===== config.mk =====
export PLATFORM = ihp-sg13g2
export DESIGN_NAME = pipe_stage_reg
export DESIGN_NICKNAME = d
export VERILOG_FILES = /design/src/rtl/pipe_stage_reg_pkg.sv /design/src/rtl/pipe_stage_reg_slot.sv /design/src/rtl/pipe_stage_reg.sv
export SDC_FILE = /design/constraint.sdc
export NUM_CORES = 1
export LEC_CHECK = 0
export BUFFER_PORTS_ARGS = -buffer_cell sg13g2_buf_2
export CAP_MARGIN = 0
export CELL_PAD_IN_SITES_DETAIL_PLACEMENT = 0
export CELL_PAD_IN_SITES_GLOBAL_PLACEMENT = 1
export CORE_UTILIZATION = 51
export CTS_CLUSTER_DIAMETER = 30
export CTS_CLUSTER_SIZE = 7
export DETAILED_ROUTE_END_ITERATION = 8
export PLACE_DENSITY = 0.9
export RECOVER_POWER = 25
export SYNTH_ARGS = -nofsm -noshare
export SYNTH_HDL_FRONTEND = slang
export SYNTH_HIERARCHICAL = 1
export SYNTH_SLANG_ARGS = --single-unit

===== constraint.sdc =====
create_clock -name clk -period 2.8 [get_ports clk]
set_input_delay 0.28 -clock clk [delete_from_list [all_inputs] [get_ports clk]]
set_output_delay 0.28 -clock clk [all_outputs]
set_load 0.1 [all_outputs]

===== src/rtl/pipe_stage_reg_pkg.sv =====
// pipe_stage_reg_pkg: shared stage-state encoding and saturating-counter helper
// Contents: ps_state_t (PS_EMPTY/PS_ONE/PS_FULL), CNT_W, sat_inc()
package pipe_stage_reg_pkg;
    typedef enum logic [1:0] {
        PS_EMPTY = 2'd0,
        PS_ONE   = 2'd1,
        PS_FULL  = 2'd2
    } ps_state_t;
    localparam int CNT_W = 32;
    function automatic logic [CNT_W-1:0] sat_inc(input logic [CNT_W-1:0] c, input logic en);
        return (en && c != '1) ? c + 1'b1 : c;
    endfunction
endpackage


===== src/rtl/pipe_stage_reg_slot.sv =====
// pipe_slot: one {valid, ctrl, data} register with load and clear
// Ports: clk, rst (sync, active-high, zeroes everything), ld, clr (drops valid/ctrl, keeps data),
//        d_ctrl/d_data (load value), valid/ctrl/data (held entry)
module pipe_slot #(
    parameter int DATA_W = 64,
    parameter int CTRL_W = 4
) (
    input  logic              clk,
    input  logic              rst,
    input  logic              ld,
    input  logic              clr,
    input  logic [CTRL_W-1:0] d_ctrl,
    input  logic [DATA_W-1:0] d_data,
    output logic              valid,
    output logic [CTRL_W-1:0] ctrl,
    output logic [DATA_W-1:0] data
);
    always_ff @(posedge clk) begin
        if (rst) begin
            valid <= 1'b0;
            ctrl  <= '0;
            data  <= '0;
        end else if (clr) begin
            valid <= 1'b0;
            ctrl  <= '0;
        end else if (ld) begin
            valid <= 1'b1;
            ctrl  <= d_ctrl;
            data  <= d_data;
        end
    end
endmodule


===== src/rtl/pipe_stage_reg.sv =====
// pipe_stage_reg: elastic valid/ready pipeline-stage register with flush, bubble and optional skid slot
// Ports: clk, rst (sync, active-high), flush, bubble, in_valid/in_ready/in_ctrl/in_data (upstream),
//        out_valid/out_ready/out_ctrl/out_data (downstream)
// `PIPE_PERF_EN adds stall_cnt, bubble_cnt, flush_cnt (32-bit saturating counters)
module pipe_stage_reg
    import pipe_stage_reg_pkg::*;
#(
    parameter int DATA_W = 64,
    parameter int CTRL_W = 4,
    parameter int SKID   = 1
) (
    input  logic              clk,
    input  logic              rst,
    input  logic              flush,
    input  logic              bubble,
    input  logic              in_valid,
    output logic              in_ready,
    input  logic [CTRL_W-1:0] in_ctrl,
    input  logic [DATA_W-1:0] in_data,
    output logic              out_valid,
    input  logic              out_ready,
    output logic [CTRL_W-1:0] out_ctrl,
    output logic [DATA_W-1:0] out_data
`ifdef PIPE_PERF_EN
    ,
    output logic [CNT_W-1:0]  stall_cnt,
    output logic [CNT_W-1:0]  bubble_cnt,
    output logic [CNT_W-1:0]  flush_cnt
`endif
);
    ps_state_t         state, state_n;
    logic              in_fire, out_fire, main_ld, main_clr, skid_v;
    logic [CTRL_W-1:0] main_ctrl, skid_ctrl;
    logic [DATA_W-1:0] skid_data;
    // with a skid slot, in_ready depends only on registered state, never on out_ready
    assign in_ready = ~rst & ~bubble & ((SKID != 0) ? (state != PS_FULL) : (~out_valid | out_ready));
    assign in_fire  = in_valid & in_ready;
    assign out_fire = out_valid & out_ready;
    assign out_ctrl = out_valid ? main_ctrl : '0;
    always_ff @(posedge clk) begin
        if (rst || flush) state <= PS_EMPTY;
        else state <= state_n;
    end
    always_comb begin
        state_n = (state == PS_EMPTY) ? (in_fire ? PS_ONE : PS_EMPTY)
                : (state == PS_ONE)   ? ((in_fire & ~out_fire) ? PS_FULL : (out_fire & ~in_fire) ? PS_EMPTY : PS_ONE)
                :                       (out_fire ? PS_ONE : PS_FULL);
    end
    // a held skid entry is older than anything new, so it refills main first
    assign main_ld  = skid_v ? out_fire : in_fire & ((state == PS_EMPTY) | out_fire);
    assign main_clr = flush | (out_fire & ~main_ld);
    pipe_slot #(.DATA_W(DATA_W), .CTRL_W(CTRL_W)) u_main (
        .clk    (clk),
        .rst    (rst),
        .ld     (main_ld),
        .clr    (main_clr),
        .d_ctrl (skid_v ? skid_ctrl : in_ctrl),
        .d_data (skid_v ? skid_data : in_data),
        .valid  (out_valid),
        .ctrl   (main_ctrl),
        .data   (out_data)
    );
    if (SKID != 0) begin : g_skid
        logic skid_ld;
        assign skid_ld = in_fire & (state == PS_ONE) & ~out_fire;
        pipe_slot #(.DATA_W(DATA_W), .CTRL_W(CTRL_W)) u_skid (
            .clk    (clk),
            .rst    (rst),
            .ld     (skid_ld),
            .clr    (flush | out_fire),
            .d_ctrl (in_ctrl),
            .d_data (in_data),
            .valid  (skid_v),
            .ctrl   (skid_ctrl),
            .data   (skid_data)
        );
    end else begin : g_noskid
        assign skid_v    = 1'b0;
        assign skid_ctrl = '0;
        assign skid_data = '0;
    end
`ifdef PIPE_PERF_EN
    always_ff @(posedge clk) begin
        if (rst) begin
            stall_cnt  <= '0;
            bubble_cnt <= '0;
            flush_cnt  <= '0;
        end else begin
            stall_cnt  <= sat_inc(stall_cnt, in_valid & ~in_ready);
            bubble_cnt <= sat_inc(bubble_cnt, ~out_valid);
            flush_cnt  <= sat_inc(flush_cnt, flush & (out_valid | in_fire));
        end
    end
`endif
endmodule


==> results of run 1 <==
## path summary, 6_finish.rpt
path | startpoint | to | slack (ns)
hold reg to reg | g_skid.u_skid/ctrl[2]$_SDFFE_PP0P_ | g_skid.u_skid/ctrl[2]$_SDFFE_PP0P_ | 0.30
hold / removal | in_ctrl[0] | g_skid.u_skid/ctrl[0]$_SDFFE_PP0P_ | 0.1
setup / recovery | u_main/valid$_SDFFE_PP0P_ | u_main/data[24]$_SDFFE_PP0P_ | 0.92
setup reg to reg | u_main/valid$_SDFFE_PP0P_ | u_main/data[24]$_SDFFE_PP0P_ | 0.92
## worst max-delay path: cells and delay by family, from the launching register on
family / cells / cell delay, ns
AO/OA/AOI/OAI: 2 / 0.32
buffers and inverters: 2 / 0.48
flip-flops: 1 / 0.24
multiplexers: 1 / 0.21
AND/OR/NAND/NOR: 2 / 0.51
## power by group through the flow
stage / Clock (µW) / Sequential [µW] / Combinational, µW
CTS: 2470 / 2750 / 322
finish: 2440 / 2750 / 319
global placement: 0 / 2770 / 319
floorplan: 0 / 2830 / 185
detailed placement: 0 / 2770 / 320
global route: 2560 / 2750 / 347
## synth_stat cells, drive strengths merged
master  number  area [µm²]
nand3        1        9.07
a21oi       10        90.7
and2         5        47.2
nor2         6        47.2
mux2       196        3560
nand2       11        83.5
a22oi        1        10.8
inv          1        5.44
nor3         3        34.5
dfrbpq     140        6860
o21ai        3        27.2
nand2b      11        99.8
buf         54        1120
or2          3        27.2
nor2b      262        2380
tiehi        3        21.8
## flip-flops by register name, summed over array words and instances, names as in the netlist
signal	cells
u_main/ctrl	4
state	2
u_main/data	64
u_main/valid	1
g_skid.u_skid/valid	1
g_skid.u_skid/ctrl	4
g_skid.u_skid/data	64
## logic make-up (layout without fill, tap and decap cells)
family / count (synthesis) / after routing / synth area share [%]
buffers and inverters: 55 / 280 / 7.79
multiplexers: 196 / 196 / 24.7
AO/OA/AOI/OAI: 14 / 14 / 0.893
flip-flops: 140 / 140 / 47.6
AND/OR/NAND/NOR: 302 / 302 / 18.9
other: 3 / 140 / 0.151
## area by class of cell
cell class,instances,area [µm²]
Fill cell,1431,10200
Sequential cell,140,6860
Multi-Input combinational cell,512,6420
Timing Repair Buffer,218,1750
Clock buffer,49,1500
Tie cell,140,1020
Clock inverter,12,65.3
Inverter,1,5.44
## stage by stage
step | power, µW | hold slack [ns]
2_1_floorplan | 3020 | 0.279
3_3_place_gp | 3090 | 0.293
3_5_place_dp | 3090 | 0.296
4_1_cts | 5530 | 0.0675
5_1_grt | 5660 | 0.0687
6_report | 5500 | 0.0954
## per-layer routing
layer,GRT usage [%],up-vias
Metal2,19.8,2348
Metal5,0,-
Metal3,12.8,16
Metal4,0,0
Metal1,-,3028
==> metrics.md, run 1 <==
| Metric | Value |
|---|---|
| GPL Wtd Cong | ~0.53 |
| Period utilization | between 60% and 70% |
| Reg2reg path depth | 7 |
| Hold path depth | 3 |
| Worst-Margin Slew | between 0.4 and 0.5 ns |
| Hold crit path type | primary input to register |
| GRT overflow | 0 |
| Die area | just over 40000 µm² |
| Failing checks | fanout limit |
| Number of antenna-violating nets in the routed design | 0 |
| ANT cells | 0 |
| Number of global-route vias before repair | approximately 6000 |
| Post-Route WL | approximately 24000 µm |
| Largest net degree at the start of global routing | 17 |
| Mapped cell area | approximately 14000 µm² |
| Hold-fix buffers, CTS | 0 |
| Root Driver | buf_8 |
| Max-fanout violation count | 1 |
| Critical path startpoint category | register |
| Cts bufs inserted | 49 |
| Setup violators final | 0 |
| Iteration-0 DRC count of the detailed router | 206 |
| IO Count | 144 |
| Seq cells post-synth | 140 |
| Share of layout cells above drive strength 1 | about 14% |
| Pwr dens | ~310 nW/µm² |
| Sw frac | between 10% and 20% |
| F_max | approximately 530 MHz |
| Post-cts resize count | 0 |
| YS warnings | 5 |
| Element type at the critical path end | register |
| Placed Cells | 1011 |
| Critical path class | register to register |
| Via count | 5392 |
| Clock slew at reported path FFs | 0.02 ns |
| Fin cells | approximately 1100 |
| Syn avg cell area | slightly above 20 µm² |
| Core area | about 28000 µm² |
| Fin area | 17600 µm² |
| PortBufs | 143 |
| Crit-path slowest cell | nor2b_2 |
| Outcome | finished with violations |
| Die Span X | between 200 and 250 µm |
| Slowest stage delay, CP | ~0.34 ns |
| Combinational power share | approximately 5.8% |
| Initial antenna violation count | 0 |
| Register area share after synthesis | between 40% and 50% |
| Tapcells | 0 |
| Fin Setup TNS | 0 ns |
| Max_slew headroom | between 80% and 90% |
| CTS Buffer Depth | 3 |
| Number of distinct library cells after synthesis | 24 |
| WL Metal4 | around 100 µm |
| CP Data Required Time | approximately 3.1 ns |
| Avg WL per Cell | between 20 and 25 µm |
| Final count of hold timing violations | 0 |
| DR WL Metal3 | about 11000 µm |
| Total GRT Usage | 7.96% |
| Setup bufs post-CTS | 0 |
| Dpl ws | 0.844 ns |
| Peak VDD IR | 5.74 mV |
| Total internal power | 4580 µW |
| Die height | a little over 200 µm |
| Clk sinks | between 100 and 150 |
| Switching power | approximately 900 µW |
| Worst-path cell chain | and2_1 -> a21oi_1 -> o21ai_1 -> nor2b_2 -> buf_2 -> buf_1 -> mux2_1 |
| Cells after Synth | 710 |
| Row count | 44 |
| DP Wirelength | between 15000 and 20000 µm |
| Final Worst Setup Slack | between 0.9 and 1 ns |
| Max cap viols | 0 |
| Layout area overhead | 22.2% |
| Initial core utilization | between 50% and 60% |
| Crit path time final | roughly 1.9 ns |
| Initial DRT Pass Iterations | 4 |
| Data arrival, critical path | approximately 2.1 ns |
| Most frequent cells in the layout | nor2b_1 (260), mux2_1 (196), dfrbpq_1 (140), tiehi (140), buf_1 (123) |
| Commonest non-fill, non-tap cell in the layout | nor2b_1 |
| DP Area | between 15000 and 20000 µm² |
| Clock skew | between 0.004 and 0.005 ns |
| Layout Nets | 1136 |
| DRC | 0 |
| Post-Route Utilization | around 63% |
| Leakage | approximately 0.75 µW |
| Maximum fanout along the worst path | 8 |
| Via density | roughly 5.0 |
| H-tree levels | 5 |
| Clock Latency Late Sink | 0.37 ns |
| Sequential power share | approximately half |
| RSZ-0062 raised after global routing | false |
| Top layer reached by signal wires | Metal4 |
| First-pass GRT wire length | 38100 µm |
| Clock share of power | between 40% and 50% |
| CTS tree | done |
| Pins Over Slew Limit | 0 |
| DRT Metal2 WL | between 10000 and 15000 µm |
No activity file was read; power rests on OpenSTA's default activity.
==> inputs of run 2 (changes only) <==
--- a/config.mk
+++ b/config.mk
@@ -5,15 +5,16 @@
 export SDC_FILE = /design/constraint.sdc
 export NUM_CORES = 1
 export LEC_CHECK = 0
+export ABC_AREA = 1
 export BUFFER_PORTS_ARGS = -buffer_cell sg13g2_buf_2
 export CAP_MARGIN = 0
 export CELL_PAD_IN_SITES_DETAIL_PLACEMENT = 0
 export CELL_PAD_IN_SITES_GLOBAL_PLACEMENT = 1
-export CORE_UTILIZATION = 51
+export CORE_UTILIZATION = 46
 export CTS_CLUSTER_DIAMETER = 30
 export CTS_CLUSTER_SIZE = 7
 export DETAILED_ROUTE_END_ITERATION = 8
-export PLACE_DENSITY = 0.9
+export PLACE_DENSITY = 0.85
 export RECOVER_POWER = 25
 export SYNTH_ARGS = -nofsm -noshare
 export SYNTH_HDL_FRONTEND = slang
==> constraint.sdc (replaced) <==
create_clock -name clk -period 1.85 [get_ports clk]
set_input_delay 0.185 -clock clk [delete_from_list [all_inputs] [get_ports clk]]
set_output_delay 0.185 -clock clk [all_outputs]
set_load 0.1 [all_outputs]
==> run 2 against run 1 <==
Effect of this change: the flow still finishes with violations (fanout limit); critical path depth grew 4; design area grew 6.5%; maximum frequency grew 17%; non-clock buffer count grew 10; clock power grew 51%; sequential power grew 53%; clock skew grew 0.0024 ns; die area grew 15%; synthesized cell count grew 37%; utilization shrank 6.5 points; combinational power grew 88%; critical endpoint is now u_main/data[38]$_SDFFE_PP0P_.
==> metrics.md, run 2 <==
| Metric | Value |
|---|---|
| Outcome | finished with violations (unchanged) |
| Failing checks | fanout limit (unchanged) |
| Crit path time final | 1.62 ns (was 1.88 ns) |
| Die height | 218 µm (was 203 µm) |
| Via density | 4.52 (was 5.03) |
| Root Driver | buf_8 (unchanged) |
| Max_slew headroom | 81.3% (was 81.8%) |
| Die Span X | 218 µm (was 203 µm) |
| Post-synthesis compound-gate area fraction | 0.778% (was 0.893%) |
| Die area | 47500 µm² (was 41300 µm²) |
| Simple-gate area share of the yosys netlist | 33.7% (was 18.9%) |
| XOR/XNOR Fraction of Synth Area | 0% (unchanged) |
| Post-Route WL | 25900 µm (was 23900 µm) |
| Avg WL per Cell | 19.2 µm (was 22.3 µm) |
| ANT cells | 0 (unchanged) |
| Via count | 6117 (was 5392) |
| H-tree levels | 5 (unchanged) |
| Register area share after synthesis | 44.6% (was 47.6%) |
| Pwr dens | 452 nW/µm² (was 312 nW/µm²) |
| Number of global-route vias before repair | 6583 (was 6098) |
| Reg2reg path depth | 11 (was 7) |
| DRC | 0 (unchanged) |
| CTS Buffer Depth | 3 (unchanged) |
| Fin cells | 1352 (was 1072) |
| First-pass GRT wire length | 41900 µm (was 38100 µm) |
| Syn avg cell area | 15.8 µm² (was 20.3 µm²) |
| IO Count | 144 (unchanged) |
| Count leader, synth | nand2_1 (was nor2b_1) |
| Cell taking the most area after synthesis | dfrbpq_1 (unchanged) |
| Peak VDD IR | 12.3 mV (was 5.74 mV) |
| Critical path class | register to register (unchanged) |
| Largest net degree at the start of global routing | 17 (unchanged) |
| Clk sinks | 140 (unchanged) |
| Mux cell area share after synthesis | 8.02% (was 24.7%) |
| CTS tree | done (unchanged) |
| Initial core utilization | 46.5% (was 51.8%) |
| Final count of hold timing violations | 0 (unchanged) |
| Pins Over Slew Limit | 0 (unchanged) |
| Hold crit path type | primary input to register (unchanged) |
| Share of layout cells above drive strength 1 | 24.8% (was 13.9%) |
| Post-Route Utilization | 56.7% (was 63.2%) |
| Commonest non-fill, non-tap cell in the layout | nand2_1 (was nor2b_1) |
| F_max | 619 MHz (was 531 MHz) |
| Hold path depth | 3 (unchanged) |
| Largest family of logic cells by synthesized area | simple AND/OR/NAND/NOR gates (was multiplexers) |
| Period utilization | 87.4% (was 67.3%) |
| Cts bufs inserted | 49 (unchanged) |
| Total GRT Usage | 7.58% (was 7.96%) |
| Layout Nets | 1416 (was 1136) |
| YS warnings | 5 (unchanged) |
| Max-fanout violation count | 1 (unchanged) |
| Core area | 33100 µm² (was 27900 µm²) |
| Initial DRT Pass Iterations | 4 (unchanged) |
| Layout area overhead | 21.9% (was 22.2%) |
| Clock Latency Late Sink | 0.37 ns (about the same) |
| Seq cells post-synth | 140 (unchanged) |
| Largest regs | g_skid.u_skid/data (64), u_main/data (64) (unchanged) |
| Critical path startpoint category | register (unchanged) |
| Mapped cell area | 15400 µm² (was 14400 µm²) |
| Worst-Margin Slew | 0.470 ns (was 0.455 ns) |
| RSZ-0062 raised after global routing | false (unchanged) |
| Tapcells | 0 (unchanged) |
| Number of antenna-violating nets in the routed design | 0 (unchanged) |
| Element type at the critical path end | register (unchanged) |
| Clock slew at reported path FFs | 0.03 ns (was 0.02 ns) |
| Most frequent cells in the layout | nand2_1 (164), inv_1 (153), dfrbpq_1 (140), tiehi (140), nor2b_1 (128) (was nor2b_1 (260), mux2_1 (196), dfrbpq_1 (140), tiehi (140), buf_1 (123)) |
| DP Wirelength | 20300 µm (was 18300 µm) |
| Iteration-0 DRC count of the detailed router | 184 (was 206) |
| Setup violators final | 0 (unchanged) |
| Leakage | 1.01 µW (was 0.746 µW) |
| Cells after Synth | 976 (was 710) |
| Synth top area share | 44.6% (was 47.6%) |
| Worst reg2reg setup slack | 0.23 ns (was 0.92 ns) |
| HP Start | in_ctrl[3] (was in_ctrl[0]) |
| Synth cell count leaders | nand2_1 (164), inv_1 (141), dfrbpq_1 (140), nor2b_1 (128), nand2_2 (123) (was nor2b_1 (260), mux2_1 (196), dfrbpq_1 (140), buf_1 (22), buf_8 (16)) |
| Ys flop type | dfrbpq_1 (unchanged) |
| Worst Hold End | g_skid.u_skid/ctrl[3]$_SDFFE_PP0P_ (was g_skid.u_skid/ctrl[0]$_SDFFE_PP0P_) |
| CP Data Required Time | 2.10 ns (was 3.05 ns) |
| Fin Setup TNS | 0 ns (unchanged) |
| Data arrival, critical path | 1.87 ns (was 2.13 ns) |
| Number of distinct library cells after synthesis | 23 (was 24) |
| Placed Cells | 1283 (was 1011) |
| GPL Wtd Cong | 0.497 (was 0.530) |
| Maximum fanout along the worst path | 8 (unchanged) |
| PortBufs | 143 (unchanged) |
| Reg2reg end | u_main/data[38]$_SDFFE_PP0P_ (was u_main/data[24]$_SDFFE_PP0P_) |
| Reg2reg start | state[1]$_SDFF_PP0_ (was u_main/valid$_SDFFE_PP0P_) |
| Max cap viols | 0 (unchanged) |
| Clock skew | 0.00651 ns (was 0.00414 ns) |
| GRT overflow | 0 (unchanged) |
| Row count | 48 (was 44) |
| Synth top area cells | dfrbpq_1 (45%), nand2_2 (8.7%), mux2_1 (8.0%) (was dfrbpq_1 (48%), mux2_1 (25%), nor2b_1 (16%)) |
| Initial antenna violation count | 0 (unchanged) |
[run 2: cell count changes after synthesis, moves of 79 or more]
cell / delta
mux2_1: -128
nand2_2: +122
nand2b_1: +79
nand2_1: +154
nor2b_1: -132
inv_1: +140
[run 2: repair_timing]
item / in CTS / in global routing
hold buffers: 3 / 0
endpoints found under the hold margin: 3 / 0
resized for setup: 0 / 0
setup buffers: 0 / 5
setup endpoints to repair: 0 / 54
[run 2: final cells by class]
| cell class | count | area, µm² |
|---|---|---|
| flip-flops and latches | 140 | 6860 |
| clock buffers | 49 | 1500 |
| inverters | 146 | 811 |
| fillers | 1934 | 14300 |
| clock inverters | 12 | 65.3 |
| tie cells | 140 | 1020 |
| multi-input cells | 637 | 6540 |
| repair buffers | 228 | 1970 |
[run 2: how the worst max path moves through the flow]
stage | to | startpoint
6_report | u_main/data[38]$_SDFFE_PP0P_ | state[1]$_SDFF_PP0_
2_1_floorplan | g_skid.u_skid/data[10]$_SDFFE_PP0P_ | u_main/valid$_SDFFE_PP0P_
4_1_cts | u_main/data[38]$_SDFFE_PP0P_ | state[1]$_SDFF_PP0_
3_5_place_dp | u_main/data[37]$_SDFFE_PP0P_ | rst
3_3_place_gp | g_skid.u_skid/data[47]$_SDFFE_PP0P_ | rst
5_1_grt | g_skid.u_skid/data[47]$_SDFFE_PP0P_ | u_main/valid$_SDFFE_PP0P_
[run 2: kinds of logic (layout without fill, tap and decap cells)]
family                 Yosys count  after routing
other                            3            140
muxes                           68             68
and+or+nand+nor                556            556
AOI/OAI and AO/OA               13             13
DFF                            140            140
buffers and inverters          196            435
[run 2: layer usage]
layer   track usage (%)  vias to the layer above  routed length [µm]
Metal2             19.5                     2506               14800
Metal4                0                        0                 196
Metal5                0                        -                   0
Metal3             11.7                       24               10900
Metal1                -                     3587                   -
[run 2: critical path, cell delays in order, from the launching register on]
cell and delay (ns):
dfrbpq_1 0.21, nand2_2 0.06, nand3_1 0.12, buf_1 0.12, a22oi_1 0.11, buf_2 0.14, inv_4 0.04, nor2_2 0.16
buf_2 0.17, buf_1 0.19, nand2b_1 0.10, nor2b_1 0.08
[run 2: where the power goes]
part	switching, µW	total [µW]	internal [µW]
registers	18.0	4200	4180
logic	375	600	225
clock network	1100	3680	2580
[run 2: metrics by stage]
step / power, µW / hold WS, ns / instance area, µm² / setup WS (ns)
final: 8480 / 0.0234 / 18800 / 0.233
after global routing: 8750 / 0.0105 / 18800 / 0.0457
after CTS: 8550 / 0.00322 / 18800 / 0.125
after detailed placement: 4830 / 0.294 / 17200 / 0.0578
after global placement: 4830 / 0.290 / 17200 / 0.0794
after floorplan: 4700 / 0.271 / 16400 / 0.211
==> inputs of run 3 (changes only) <==
--- a/config.mk
+++ b/config.mk
@@ -10,12 +10,12 @@
 export CAP_MARGIN = 0
 export CELL_PAD_IN_SITES_DETAIL_PLACEMENT = 0
 export CELL_PAD_IN_SITES_GLOBAL_PLACEMENT = 1
+export CORE_MARGIN = 20
 export CORE_UTILIZATION = 46
 export CTS_CLUSTER_DIAMETER = 30
 export CTS_CLUSTER_SIZE = 7
 export DETAILED_ROUTE_END_ITERATION = 8
 export PLACE_DENSITY = 0.85
-export RECOVER_POWER = 25
 export SYNTH_ARGS = -nofsm -noshare
 export SYNTH_HDL_FRONTEND = slang
 export SYNTH_HIERARCHICAL = 1
==> run 3 against run 2 <==
Effect of this change: the run still ends with fanout limit unresolved; power rose by 0.23%; sequential share of layout area fell by 0.19 points; maximum frequency fell by 0.12%; critical path type unchanged.
==> metrics.md, run 3 (synthesized netlist as in run 2, its figures left out) <==
| Metric | Value |
|---|---|
| Largest net degree at the start of global routing | 17 (unchanged) |
| Die Span X | 223 µm (was 218 µm) |
| Dpl ws | 0.105 ns (was 0.0578 ns) |
| Crit path time final | 1.62 ns (about the same) |
| Slowest stage delay, CP | 0.21 ns (about the same) |
| Most frequent cells in the layout | nand2_1 (164), buf_2 (159), inv_1 (153) (was nand2_1 (164), inv_1 (153), dfrbpq_1 (140), tiehi (140), nor2b_1 (128)) |
| Max cap viols | 0 (unchanged) |
| Die height | 223 µm (was 218 µm) |
| ANT cells | 0 (unchanged) |
| Critical path class | register to register (unchanged) |
| First-pass GRT wire length | 41300 µm (was 41900 µm) |
| IO Count | 144 (unchanged) |
| DP Wirelength | 21100 µm (was 20300 µm) |
| Die area | 49700 µm² (was 47500 µm²) |
| Family with the most delay on the worst path | simple AND/OR/NAND/NOR gates (was buffers and inverters) |
| Core area | 32400 µm² (was 33100 µm²) |
| Critical path startpoint category | register (unchanged) |
| Layout Nets | 1422 (was 1416) |
| CTS tree | done (unchanged) |
| Clk sinks | 140 (unchanged) |
| DRT Metal2 WL | 14900 µm (was 14800 µm) |
| Tapcells | 0 (unchanged) |
| Maximum fanout along the worst path | 8 (unchanged) |
| Row count | 47 (was 48) |
| Pins Over Slew Limit | 0 (unchanged) |
| Failing checks | fanout limit (unchanged) |
| Post-cts resize count | 0 (unchanged) |
| Placed Cells | 1290 (was 1283) |
| Initial core utilization | 47.5% (was 46.5%) |
| DRC | 0 (unchanged) |
| Element type at the critical path end | register (unchanged) |
| CP Data Required Time | 2.10 ns (about the same) |
| Leakage | 0.956 µW (was 1.01 µW) |
| Cts bufs inserted | 49 (unchanged) |
| Setup violators final | 0 (unchanged) |
| H-tree levels | 5 (unchanged) |
| Data arrival, critical path | 1.87 ns (about the same) |
| Number of antenna-violating nets in the routed design | 0 (unchanged) |
| Outcome | finished with violations (unchanged) |
| Worst Path Buf+Inv | 5 (unchanged) |
| PortBufs | 143 (unchanged) |
| Period utilization | 87.5% (was 87.4%) |
| GRT overflow | 0 (unchanged) |
| Share of layout cells above drive strength 1 | 28.4% (was 24.8%) |
| Crit-path slowest cell | nand3_1 (was dfrbpq_1) |
| Clock slew at reported path FFs | 0.03 ns (about the same) |
| Layout area overhead | 22.6% (was 21.9%) |
| F_max | 618 MHz (was 619 MHz) |
| Final Worst Setup Slack | 0.231 ns (was 0.233 ns) |
| Worst-path cell chain | inv_2 -> nand2_2 -> nand3_1 -> nor4_1 -> buf_1 -> inv_4 -> nor2_2 -> buf_2 -> buf_1 -> nand2b_1 -> nor2b_1 (was nand2_2 -> nand3_1 -> buf_1 -> a22oi_1 -> buf_2 -> inv_4 -> nor2_2 -> buf_2 -> buf_1 -> nand2b_1 -> nor2b_1) |
| Via density | 4.52 (about the same) |
| Worst-Margin Slew | 0.256 ns (was 0.470 ns) |
| Post-Route WL | 27000 µm (was 25900 µm) |
| GPL Wtd Cong | 0.518 (was 0.497) |
| Hold crit path type | primary input to register (unchanged) |
| Avg WL per Cell | 19.9 µm (was 19.2 µm) |
| Initial antenna violation count | 0 (unchanged) |
| WL Metal4 | 77 µm (was 196 µm) |
| Crit-path most repeated cell | buf_1 |
| Via count | 6141 (was 6117) |
| Total GRT Usage | 7.30% (was 7.58%) |
| Number of global-route vias before repair | 6532 (was 6583) |
| Total power | 8500 µW (was 8480 µW) |
| Max_slew headroom | 89.8% (was 81.3%) |
| RSZ-0062 raised after global routing | false (unchanged) |
| Max-fanout violation count | 1 (unchanged) |
| Fin cells | 1358 (was 1352) |
| Root Driver | buf_8 (unchanged) |
| Peak VDD IR | 6.78 mV (was 12.3 mV) |
| Fin Setup TNS | 0 ns (unchanged) |
| Largest regs | g_skid.u_skid/data (64), u_main/data (64) (unchanged) |
| Pwr dens | 451 nW/µm² (was 452 nW/µm²) |
| Final count of hold timing violations | 0 (unchanged) |
| Clock skew | 0.00928 ns (was 0.00651 ns) |
| DR WL Metal3 | 12000 µm (was 10900 µm) |
| CTS Buffer Depth | 3 (unchanged) |
| Commonest non-fill, non-tap cell in the layout | nand2_1 (unchanged) |
| Clock Latency Late Sink | 0.37 ns (about the same) |
| Iteration-0 DRC count of the detailed router | 185 (was 184) |
| Initial DRT Pass Iterations | 4 (unchanged) |
==> run 3: changes by cell type in the layout (fill, tap and decap cells not counted), sizes merged <==
cell,before,now
buf,274,280
==> run 3: final cells by class <==
cell class,count,area (µm²)
clock buffers,49,1500
clock inverters,12,65.3
fillers,1868,13500
inverters,146,811
multi-input cells,637,6540
flip-flops and latches,140,6860
tie cells,140,1020
repair buffers,234,2060
==> run 3: final timing paths <==
kind                                                         start                                   to  slack [ns]  cells after the start
worst max-delay path                           state[0]$_SDFF_PP0_  g_skid.u_skid/data[33]$_SDFFE_PP0P_        0.23                     11
worst min-delay path                                    in_ctrl[3]   g_skid.u_skid/ctrl[3]$_SDFFE_PP0P_        0.03                      3
worst max register to register                 state[0]$_SDFF_PP0_  g_skid.u_skid/data[33]$_SDFFE_PP0P_        0.23                     11
worst min register to register  g_skid.u_skid/ctrl[0]$_SDFFE_PP0P_   g_skid.u_skid/ctrl[0]$_SDFFE_PP0P_        0.30                      2
==> run 3: power by group <==
| group | internal (µW) | switching (µW) |
|---|---|---|
| Clock | 2580 | 1110 |
| Combinational | 236 | 380 |
| Sequential | 4180 | 17.5 |
==> run 3: through the flow <==
step | hold WS, ns | util [%] | area [µm²]
3_5_place_dp | 0.290 | 53.1 | 17200
2_1_floorplan | 0.271 | - | 16400
5_1_grt | 0.0102 | 58.2 | 18900
4_1_cts | 0.0156 | 58.1 | 18800
6_report | 0.0331 | 58.2 | 18900
3_3_place_gp | 0.296 | 53.1 | 17200
==> run 3: what timing repair did <==
item,4_1_cts,5_1_grt
endpoints found under the hold margin,3,0
setup buffers,0,4
hold buffers,3,0
setup endpoints to repair,0,1
==> run 3: metal layers <==
| layer | up-vias | GRT usage, % | share of wire [%] |
|---|---|---|---|
| Metal5 | - | 0 | 0 |
| Metal2 | 2536 | 17.4 | 55 |
| Metal4 | 0 | 0 | 0.29 |
| Metal3 | 14 | 12.3 | 44 |
| Metal1 | 3591 | - | - |
==> run 3: worst register-to-register path: cells and delay by family, from the launching register on <==
kind	cells	stage delay [ns]
buffers and inverters	5	0.65
DFF	1	0.19
and+or+nand+nor	6	0.67
